File: src/rtl/sc_pkg.sv
// Shared types and helpers for the stochastic number generator bank:
// LFSR tap masks, step function, per-channel seed derivation and FSM states.
package sc_pkg;

    typedef enum logic {
        IDLE = 1'b0,
        RUN  = 1'b1
    } state_e;

    // Tap masks for the maximal-length Fibonacci LFSRs, one per legal width
    localparam logic [31:0] TAPS_W8  = 32'h0000_00B8;
    localparam logic [31:0] TAPS_W16 = 32'h0000_B400;
    localparam logic [31:0] TAPS_W24 = 32'h00E1_0000;
    localparam logic [31:0] TAPS_W32 = 32'h8020_0003;

    function automatic logic [31:0] taps_of(input int unsigned width);
        case (width)
            32'd8:   return TAPS_W8;
            32'd24:  return TAPS_W24;
            32'd32:  return TAPS_W32;
            default: return TAPS_W16;
        endcase
    endfunction

    function automatic logic [31:0] width_mask(input int unsigned width);
        if (width >= 32'd32) return '1;
        return (32'd1 << width) - 32'd1;
    endfunction

    function automatic logic [31:0] lfsr_next(input int unsigned width, input logic [31:0] s);
        logic fb;
        fb = ^(s & taps_of(width));
        return ((s << 1) | {31'd0, fb}) & width_mask(width);
    endfunction

    // Zero is the LFSR lock-up state, so a seed that wraps to 0 is forced to 1
    function automatic logic [31:0] seed_of(input int unsigned width, input logic [31:0] seed,
                                            input logic [31:0] step, input int unsigned k);
        logic [31:0] s;
        s = (seed + step * 32'(k)) & width_mask(width);
        if (s == 32'd0) s = 32'd1;
        return s;
    endfunction

endpackage

File: src/rtl/sc_lfsr.sv
// One Fibonacci LFSR channel; reseeds to its fixed seed on reset or reseed_i.
module sc_lfsr
    import sc_pkg::*;
#(
    parameter int unsigned          WIDTH    = 16,
    parameter logic [WIDTH-1:0]     SEED_VAL = WIDTH'(1)
) (
    input  logic             clk_i,
    input  logic             rst_i,
    input  logic             reseed_i,
    input  logic             step_i,
    output logic [WIDTH-1:0] q_o
);

    always_ff @(posedge clk_i) begin
        if (rst_i || reseed_i) begin
            q_o <= SEED_VAL;
        end else if (step_i) begin
            q_o <= WIDTH'(lfsr_next(WIDTH, 32'(q_o)));
        end
    end

endmodule

File: src/rtl/sc_sng_bank.sv
// Multi-channel stochastic number generator with valid/ready stream output.
// Optional SC_ONES_COUNT_EN adds per-channel ones counters on cnt_o.
module sc_sng_bank
    import sc_pkg::*;
#(
    parameter int unsigned  WIDTH      = 16,
    parameter int unsigned  CHANNELS   = 4,
    parameter int unsigned  STREAM_LEN = 65535,
    parameter logic [31:0]  SEED       = 32'h0000ACE1,
    parameter logic [31:0]  SEED_STEP  = 32'h00003C5B
) (
    input  logic                         clk_i,
    input  logic                         rst_i,
    input  logic                         load_valid_i,
    output logic                         load_ready_o,
    input  logic [CHANNELS*WIDTH-1:0]    in_i,
    input  logic                         abort_i,
    output logic                         d_valid_o,
    input  logic                         d_ready_i,
    output logic [CHANNELS-1:0]          d_o,
`ifdef SC_ONES_COUNT_EN
    output logic [CHANNELS*$clog2(64'(STREAM_LEN) + 64'd1)-1:0] cnt_o,
`endif
    output logic                         last_o
);

    localparam int unsigned     CW       = $clog2(64'(STREAM_LEN) + 64'd1);
    localparam logic [CW-1:0]   LAST_IDX = CW'(STREAM_LEN - 32'd1);

    if (!(WIDTH == 8 || WIDTH == 16 || WIDTH == 24 || WIDTH == 32)) begin : g_bad_width
        $error("sc_sng_bank: WIDTH must be 8, 16, 24 or 32");
    end

    state_e                          state_q;
    logic                            load_ready_q;
    logic                            d_valid_q;
    logic [CW-1:0]                   cnt_q;
    logic [CHANNELS*WIDTH-1:0]       val_q;
    logic [CHANNELS-1:0][WIDTH-1:0]  lfsr_q;
    logic [CHANNELS-1:0]             bits_c;
    logic                            load_acc_c;
    logic                            beat_acc_c;

    assign load_acc_c = load_ready_q & load_valid_i;
    // An aborted beat is not a transfer even if the consumer is ready
    assign beat_acc_c = d_valid_q & d_ready_i & ~abort_i;

    for (genvar k = 0; k < int'(CHANNELS); k++) begin : g_lfsr
        sc_lfsr #(
            .WIDTH    (WIDTH),
            .SEED_VAL (WIDTH'(seed_of(WIDTH, SEED, SEED_STEP, 32'(k))))
        ) u_lfsr (
            .clk_i    (clk_i),
            .rst_i    (rst_i),
            .reseed_i (load_acc_c),
            .step_i   (beat_acc_c),
            .q_o      (lfsr_q[k])
        );
    end

    // Unipolar comparison: over a full LFSR period exactly val ones are produced
    always_comb begin
        bits_c = '0;
        for (int unsigned k = 0; k < CHANNELS; k++) begin
            bits_c[k] = (lfsr_q[k] <= val_q[k*WIDTH +: WIDTH]);
        end
    end

    assign load_ready_o = load_ready_q;
    assign d_valid_o    = d_valid_q;
    assign d_o          = d_valid_q ? bits_c : '0;
    assign last_o       = d_valid_q && (cnt_q == LAST_IDX);

    always_ff @(posedge clk_i) begin
        if (rst_i) begin
            state_q      <= IDLE;
            load_ready_q <= 1'b1;
            d_valid_q    <= 1'b0;
            cnt_q        <= '0;
            val_q        <= '0;
        end else begin
            case (state_q)
                IDLE: begin
                    if (load_valid_i) begin
                        val_q        <= in_i;
                        cnt_q        <= '0;
                        state_q      <= RUN;
                        load_ready_q <= 1'b0;
                        d_valid_q    <= 1'b1;
                    end
                end
                RUN: begin
                    if (abort_i || (d_ready_i && cnt_q == LAST_IDX)) begin
                        state_q      <= IDLE;
                        load_ready_q <= 1'b1;
                        d_valid_q    <= 1'b0;
                    end
                    if (beat_acc_c) begin
                        cnt_q <= cnt_q + CW'(1);
                    end
                end
            endcase
        end
    end

`ifdef SC_ONES_COUNT_EN
    for (genvar k = 0; k < int'(CHANNELS); k++) begin : g_ones
        logic [CW-1:0] ones_q;
        always_ff @(posedge clk_i) begin
            if (rst_i || load_acc_c) begin
                ones_q <= '0;
            end else if (beat_acc_c && bits_c[k]) begin
                ones_q <= ones_q + CW'(1);
            end
        end
        assign cnt_o[k*CW +: CW] = ones_q;
    end
`endif

endmodule

File: config.mk
export PLATFORM = ihp-sg13g2
export DESIGN_NAME = sc_sng_bank
export DESIGN_NICKNAME = d
export VERILOG_FILES = /design/src/rtl/sc_pkg.sv /design/src/rtl/sc_lfsr.sv /design/src/rtl/sc_sng_bank.sv
export SDC_FILE = /design/constraint.sdc
export NUM_CORES = 1
export LEC_CHECK = 0
export BUFFER_PORTS_ARGS = -buffer_cell sg13g2_buf_2
export CELL_PAD_IN_SITES_DETAIL_PLACEMENT = 0
export CELL_PAD_IN_SITES_GLOBAL_PLACEMENT = 1
export CORE_MARGIN = 24
export CORE_UTILIZATION = 25
export CTS_CLUSTER_SIZE = 7
export DETAILED_ROUTE_END_ITERATION = 10
export PLACE_DENSITY_LB_ADDON = 0.1
export SLEW_MARGIN = 20
export SYNTH_ARGS = -nofsm -noshare
export SYNTH_HDL_FRONTEND = slang
export SYNTH_SLANG_ARGS = --single-unit
File: constraint.sdc
create_clock -name clk_i -period 2.8 [get_ports clk_i]
set_clock_uncertainty 0.15 [all_clocks]
set_input_delay 0.84 -clock clk_i [delete_from_list [all_inputs] [get_ports clk_i]]
set_output_delay 0.84 -clock clk_i [all_outputs]
set_load 0.05 [all_outputs]
==> results of run 1 <==
## per-stage QoR
step / area [um2] / cells / total power (uW) / TNS [ns] / setup slack, ns
2_1_floorplan: 15200 / 1088 / 3120 / 0 / 0.527
3_3_place_gp: 15900 / 1173 / 3250 / 0 / 0.408
3_5_place_dp: 15900 / 1173 / 3240 / 0 / 0.409
4_1_cts: 17500 / 1235 / 5770 / 0 / 0.0691
5_1_grt: 17500 / 1236 / 5930 / -0.00127 / -0.00127
6_report: 17500 / 1236 / 5700 / 0 / 0.194
## logic make-up after synthesis
kind of cell,count (synthesis)
buffers and inverters,91
AND/OR/NAND/NOR,505
flip-flops,147
multiplexers,5
AO/OA/AOI/OAI,154
XOR/XNOR,39
other,1
## report_power, final
group / internal [uW] / switching, uW
Sequential: 2870 / 44.8
Combinational: 118 / 184
Clock: 1710 / 777
Total: 4690 / 1010
## critical path: cells and delay by family, from the launching register on
| family | cells | cell delay (ns) |
|---|---|---|
| AOI/OAI and AO/OA | 1 | 0.06 |
| buffers and inverters | 1 | 0.18 |
| and+or+nand+nor | 5 | 0.81 |
| DFF | 1 | 0.21 |
## state kept, by name (all words and copies together), names as in the netlist
signal and count:
g_lfsr.u_lfsr.q_o 64, val_q 64, cnt_q 16, d_valid_o 1, load_ready_o 1, state_q 1
## routing by layer
layer	GRT usage	up-vias
Metal1	-	3659
Metal3	0.0913	12
Metal2	0.111	2829
Metal5	0	-
Metal4	0	0
## cells in the final DEF, fill, tap and decap left out, drive strengths merged
cell and count:
nand2b 48, nand3 46, o21ai 26, nor2b 44, xnor2 26, a21o 1
nand3b 4, a221oi 7, and2 8, nor3 14, nand2 268, xor2 13
buf 194, and4 5, a21oi 111, tiehi 147, nand4 14, or4 2
nor4 15, and3 4, mux2 5, inv 45, nor2 33, a22oi 9
dfrbpq 147
## layout make-up
class | instances | area (um2)
Clock buffer | 49 | 1500
Timing Repair Buffer | 145 | 1220
Tie cell | 147 | 1070
Multi-Input combinational cell | 703 | 6310
Clock inverter | 13 | 70.8
Inverter | 32 | 174
Fill cell | 3800 | 38100
Sequential cell | 147 | 7200
## timing repair
action	4_1_cts	5_1_grt
gates resized for setup	1	1
endpoints found under the setup margin	1	2
pin swaps	0	1
setup buffers	0	1
gates cloned	0	0
hold buffers	0	0
endpoints found under the hold margin	0	0
## final timing paths
| check | endpoint | slack [ns] | cells past startpoint |
|---|---|---|---|
| min reg2reg | cnt_q[7] | 0.14 | 2 |
| max | d_o[3] | 0.19 | 7 |
| min | cnt_q[7] | 0.14 | 2 |
| max reg2reg | cnt_q[11] | 0.78 | 7 |
==> metrics.txt, run 1 <==
initial core utilization 0.254; io pins 76; fin util 0.315; Post-DP HPWL 23200 um; first-pass GRT wire length 47400 um; final WL 30200 um; worst slew pin tran 0.453 ns; vias per cell 5.26; Die X-Extent 286 um; Synth warnings 1; DRT Metal2 WL 15200 um; Num CTS Buffers 49; post-synthesis mux area share 0.00653; CTS clk-pin slew, worst paths 0.03 ns; Core Rows 62; Final Hold Vio Count 0; Die Y 286 um; most numerous cell in the Yosys netlist nand2_1; crit path DAT 1.62 ns; fmax 384 MHz; simple-gate share of the synthesized area 0.294; Worst setup SP type flop; min-delay src cnt_q[7]; Seq/Total Area, Yosys 0.508; Via Count 6500; post-synthesis xor/xnor area fraction 0.0400; slowest stage delay, CP 0.21 ns; Yosys top cell by area dfrbpq_1; Worst Path Required 1.81 ns; CTS tree done; Metal4 WL 89 um; Critical Path End Type output port; DR WL Metal3 15000 um; area fraction in compound gates after synthesis 0.103; commonest cells in the netlist 268 x nand2_1, 147 x dfrbpq_1, 111 x a21oi_1; Synth area leaders dfrbpq_1 51%, nand2_1 14%, a21oi_1 7.1%; Initial DRC Count 173; Slew Limit Fails 0; tap cells 0; Global Route Usage Sum 0.0502; fin nets 1294; # diodes 0; DRT Pass-1 Iters 4; MaxCap Viol Count 0; clock root buffer master buf_8; crit path from g_lfsr[3].u_lfsr.q_o[5]; Hold WS 0.135 ns; DRC errors left 0; total congestion overflow 0; largest net degree at the start of global routing 17; core box area 55700 um2; pwr/cell area 325 nW/um2; Main synth FF type dfrbpq_1; max layer used Metal4; antenna-violating nets left 0; synthesis-to-finish area growth 23.8%; IO buf count 75; Max-slew headroom 0.819; Synth Register Bits 147; initial antenna violation count 0; WS Path Type reg2out; Mapped Cells 942; max-fanout violation count 1; Cell Area, Synth 14200 um2; slowest cell on the critical path dfrbpq_1; failing checks fanout limit; Final Setup Violations 0; synth unique cells 31; Max IR drop VDD 0.0320 V; fin crit share 0.931; CTS H-tree depth 5; total die area 81800 um2; Wirelength per Cell 24.5 um; Clock Latency Late Sink 0.37 ns; Avg Cell Area, Syn 15.0 um2; vias in the first global route 7089; GP Congestion 0.505; worst-path fanout max 5; leak pwr 2.44 uW; worst path cell trace nand2b_1 > nand3b_1 > nor4_1 > nand4_1 > or4_1 > o21ai_1 > buf_2; clk sinks 147; worst reg2reg startpoint d_valid_o; status finished, violations left; Yosys top cell area share 0.508; share of layout cells above drive strength 1 0.110; worst-case clock buffer depth 3; main combinational cell family by area after synthesis simple AND/OR/NAND/NOR gates; crit path time final 2.61 ns; worst hold-check path type reg2reg
(Power assumes the default switching activity.)
==> run 2, diff against run 1 <==
--- a/config.mk
+++ b/config.mk
@@ -8,8 +8,9 @@
 export BUFFER_PORTS_ARGS = -buffer_cell sg13g2_buf_2
 export CELL_PAD_IN_SITES_DETAIL_PLACEMENT = 0
 export CELL_PAD_IN_SITES_GLOBAL_PLACEMENT = 1
+export CORE_ASPECT_RATIO = 1.2
 export CORE_MARGIN = 24
-export CORE_UTILIZATION = 25
+export CORE_UTILIZATION = 30
 export CTS_CLUSTER_SIZE = 7
 export DETAILED_ROUTE_END_ITERATION = 10
 export PLACE_DENSITY_LB_ADDON = 0.1
==> metrics.txt, run 2 (synthesis gave the netlist of run 1 again) <==
Metal4 WL 152 um (+71%); Global Route Usage Sum 0.0537 (+0.00353); post-CTS setup buffer count 0 (unchanged); Final Setup Violations 0 (unchanged); worst path cell trace nand2b_1 > nand3b_1 > nor4_1 > nand4_1 > or4_1 > o21ai_1 > buf_2; max-fanout violation count 1 (unchanged); Max-slew headroom 0.785 (-0.0346); Die Y 286 um (unchanged); Post-DP HPWL 21700 um (-6.6%); worst hold-check path type reg2reg; initial core utilization 0.305 (+0.0505); DR WL Metal3 13100 um (-13%); CTS clk-pin slew, worst paths 0.03 ns (about the same); crit path DAT 1.62 ns (about the same); Die X-Extent 246 um (-14%); cts hold-fix bufs 0 (unchanged); Critical Path End Type output port; Initial DRC Count 164 (-5.2%); dpl cells 1173 (unchanged); io pins 76 (unchanged); failing checks fanout limit; clock root buffer master buf_8; first-pass GRT wire length 44200 um (-6.7%); vias per cell 5.28 (+0.31%); Max IR drop VDD 0.0121 V (-62%); Final Hold Vio Count 0 (unchanged); Slew Limit Fails 0 (unchanged); Clock Latency Late Sink 0.37 ns (about the same); slowest cell on the critical path nor4_1; DRT Pass-1 Iters 4 (unchanged); MaxCap Viol Count 0 (unchanged); fin cells 1235 (-0.081%); WS Path Type reg2out; Worst Path Required 1.81 ns (about the same); total die area 70500 um2 (-14%); DRC errors left 0 (unchanged); worst slew pin tran 0.540 ns (+0.0869 ns); CTS H-tree depth 5 (unchanged); slowest stage delay, CP 0.22 ns (about the same); fillers 3090 (-19%); vias in the first global route 6928 (-2.3%); GP Congestion 0.488 (-3.3%); IO buf count 75 (unchanged); status finished, violations left; fmax 384 MHz (about the same); RSZ-0062 raised after global routing false; Post-DP Area 15900 um2 (about the same); final WL 28000 um (-7.4%); commonest cells after routing, fill and taps aside 268 x nand2_1, 147 x dfrbpq_1, 147 x tiehi; Wirelength per Cell 22.7 um (-7.3%); PostCTS Resize Cnt 0 (-1); fin crit share 0.930 (about the same); DRT Metal2 WL 14800 um (-2.7%); worst-case clock buffer depth 3 (unchanged); most common cell after layout, fill and taps aside nand2_1; leak pwr 1.86 uW (-24%); Core Rows 62 (unchanged); # diodes 0 (unchanged); crit path time final 2.61 ns (-0.000666 ns); worst-path fanout max 5 (unchanged); fin nets 1293 (-0.077%); Worst setup SP type flop; share of layout cells above drive strength 1 0.109 (-0.000721); initial antenna violation count 0 (unchanged); antenna-violating nets left 0 (unchanged); core box area 46500 um2 (-17%); synthesis-to-finish area growth 23.6%; Num CTS Buffers 49 (unchanged); final instance area 17500 um2 (-0.19%); largest net degree at the start of global routing 17 (unchanged); clk sinks 147 (unchanged); setup TNS 0 ns (unchanged); pwr/cell area 324 nW/um2 (-0.35%); Via Count 6515 (+0.23%); largest registers g_lfsr.u_lfsr.q_o (64), val_q (64), cnt_q (16); tap cells 0 (unchanged); CTS tree done; total congestion overflow 0 (unchanged)
[run 2: metal layers]
| metal | global-route usage | share of wire |
|---|---|---|
| Metal5 | 0 | 0 |
| Metal4 | 0 | 0.0054 |
| Metal3 | 0.0913 | 0.47 |
| Metal2 | 0.127 | 0.53 |
[run 2: path summary, 6_finish.rpt]
check	startpoint	endpoint	cells past startpoint	slack, ns
max reg2reg	d_valid_o	g_lfsr[3].u_lfsr.q_o[5]	8	0.88
max	g_lfsr[3].u_lfsr.q_o[5]	d_o[3]	7	0.19
min reg2reg	cnt_q[7]	cnt_q[7]	2	0.14
min	cnt_q[7]	cnt_q[7]	2	0.14
[run 2: cell type report]
class	instances	area [um2]	area share
Clock inverter	13	70.8	0.00404
Sequential cell	147	7200	0.411
Tie cell	147	1070	0.0609
Inverter	32	174	0.00995
Clock buffer	49	1500	0.0859
Multi-Input combinational cell	703	6290	0.360
Timing Repair Buffer	144	1190	0.0682
[run 2: critical path, delay by kind of cell (launching register included)]
kind / cells / cell delay (ns)
AND/OR/NAND/NOR: 5 / 0.82
flip-flops: 1 / 0.21
AO/OA/AOI/OAI: 1 / 0.05
buffers and inverters: 1 / 0.17
[run 2: report_power, final]
group	internal, uW	switching [uW]
combinational	116	181
clock	1710	755
sequential	2870	42.3
total	4690	978
[run 2: per-stage QoR]
stage          hold slack, ns  total power, uW  worst slack [ns]  utilization
2_1_floorplan           0.113             3120             0.527            -
3_3_place_gp            0.136             3230             0.499        0.343
3_5_place_dp            0.141             3230             0.514        0.343
4_1_cts                 0.148             5730             0.147        0.377
5_1_grt                 0.169             5880            0.0257        0.377
6_report                0.141             5670             0.195        0.377
==> run 3, diff against run 2 <==
--- a/config.mk
+++ b/config.mk
@@ -11,6 +11,7 @@
 export CORE_ASPECT_RATIO = 1.2
 export CORE_MARGIN = 24
 export CORE_UTILIZATION = 30
+export CTS_BUF_LIST = sg13g2_buf_8 sg13g2_buf_16
 export CTS_CLUSTER_SIZE = 7
 export DETAILED_ROUTE_END_ITERATION = 10
 export PLACE_DENSITY_LB_ADDON = 0.1
==> constraint.sdc (replaced) <==
create_clock -name clk_i -period 2.8 [get_ports clk_i]
set_clock_uncertainty 0.15 [all_clocks]
set_input_delay 0.56 -clock clk_i [delete_from_list [all_inputs] [get_ports clk_i]]
set_output_delay 0.56 -clock clk_i [all_outputs]
set_load 0.05 [all_outputs]
==> metrics.txt, run 3 (synthesis gave the netlist of run 1 again) <==
Slew Limit Fails 0 (unchanged); Global Route Usage Sum 0.0538 (about the same); crit path time final 2.44 ns (-0.163 ns); MaxCap Viol Count 0 (unchanged); Via Count 6524 (+0.14%); Num CTS Buffers 49 (unchanged); Wirelength per Cell 22.8 um (+0.32%); most common cell after layout, fill and taps aside nand2_1; synthesis-to-finish area growth 23.4%; failing checks fanout limit; initial core utilization 0.305 (unchanged); setup TNS 0 ns (unchanged); total congestion overflow 0 (unchanged); worst-path fanout max 5 (unchanged); max-fanout violation count 1 (unchanged); worst-case clock buffer depth 3 (unchanged); WS Path Type reg2out; RSZ-0062 raised after global routing false; vias in the first global route 6924 (-0.058%); Core Rows 62 (unchanged); fin crit share 0.872 (-0.0581); Max-slew headroom 0.813 (+0.0282); total die area 70500 um2 (unchanged); DRT Pass-1 Iters 4 (unchanged); leak pwr 1.87 uW (+0.17%); fmax 409 MHz (+6.7%); CTS clk-pin slew, worst paths 0.03 ns (about the same); CTS H-tree depth 5 (unchanged); largest registers g_lfsr.u_lfsr.q_o (64), val_q (64), cnt_q (16); fin nets 1292 (-0.077%); Critical Path End Type output port; commonest cells after routing, fill and taps aside 268 x nand2_1, 147 x dfrbpq_1, 147 x tiehi; Initial DRC Count 177 (+7.9%); Final Setup Violations 0 (unchanged); CTS tree done; status finished, violations left; first-pass GRT wire length 44500 um (+0.59%); Die X-Extent 246 um (unchanged); post-CTS setup buffer count 0 (unchanged); GP Congestion 0.496 (+1.5%); # diodes 0 (unchanged); total power 5680 uW (+0.13%); Final Hold Vio Count 0 (unchanged); Worst setup SP type flop; share of layout cells above drive strength 1 0.107 (-0.00234); Clock Latency Late Sink 0.37 ns (about the same); largest net degree at the start of global routing 17 (unchanged); DRC errors left 0 (unchanged); Max IR drop VDD 0.0133 V (+10%); final WL 28100 um (+0.24%); IO buf count 75 (unchanged); clock root buffer master buf_8; PostCTS Resize Cnt 0 (unchanged); worst slew pin tran 0.469 ns (-0.0706 ns); core box area 46500 um2 (unchanged); Die Y 286 um (unchanged); crit path DAT 1.73 ns (+0.11 ns); worst hold-check path type reg2reg; initial antenna violation count 0 (unchanged); antenna-violating nets left 0 (unchanged); vias per cell 5.29 (+0.22%); tap cells 0 (unchanged); cts hold-fix bufs 0 (unchanged); Post-DP HPWL 21800 um (+0.52%); pwr/cell area 325 nW/um2 (+0.25%); io pins 76 (unchanged); clk sinks 147 (unchanged); Worst Path Required 2.09 ns (+0.28 ns)
[run 3: cell count changes in the layout (fill, tap and decap cells not counted)]
| cell | change |
|---|---|
| buf_1 | +1 |
| nor4_1 | +1 |
| nor4_2 | -1 |
| buf_2 | -2 |
[run 3: final timing paths]
path	end	slack, ns	cells after the start	startpoint
worst max-delay path	d_o[2]	0.36	7	val_q[46]
worst max register to register	cnt_q[11]	0.93	8	d_valid_o
worst min register to register	cnt_q[7]	0.15	2	cnt_q[7]
worst min-delay path	cnt_q[7]	0.15	2	cnt_q[7]
[run 3: per-layer routing]
metal,share of wire,vias up,routed length [um],global-route usage
Metal1,-,3660,-,-
Metal2,0.53,2850,15000,0.127
Metal3,0.46,14,13000,0.0920
Metal4,0.0024,0,67,0
Metal5,0,-,0,0
[run 3: power by group]
group          total (uW)  internal (uW)  switching (uW)
clock network        2470           1710             764
registers            2910           2870            43.6
logic                 294            115             179
total                5680           4690             986
[run 3: through the flow]
step | util | std cells | instance area (um2) | setup WS (ns) | hold WS (ns)
2_1_floorplan | - | 1088 | 15200 | 0.807 | 0.113
3_3_place_gp | 0.342 | 1172 | 15900 | 0.759 | 0.136
3_5_place_dp | 0.342 | 1172 | 15900 | 0.798 | 0.132
4_1_cts | 0.376 | 1234 | 17500 | 0.376 | 0.141
5_1_grt | 0.376 | 1234 | 17500 | 0.210 | 0.155
6_report | 0.376 | 1234 | 17500 | 0.358 | 0.146
[run 3: final cells by class]
class                      count  area (um2)
tie                          147        1070
inverter                      32         174
sequential                   147        7200
multi-input combinational    703        6280
timing repair buffer         143        1180
clock inverter                13        70.8
fill                        3070       29000
clock buffer                  49        1500
[run 3: critical path, stage by stage, from the launching register on]
cell and delay, ns:
dfrbpq_1 0.21, nor2b_1 0.09, nor4_1 0.28, nand4_1 0.16
nor4_1 0.23, a221oi_1 0.13, nand2b_1 0.12, buf_2 0.14
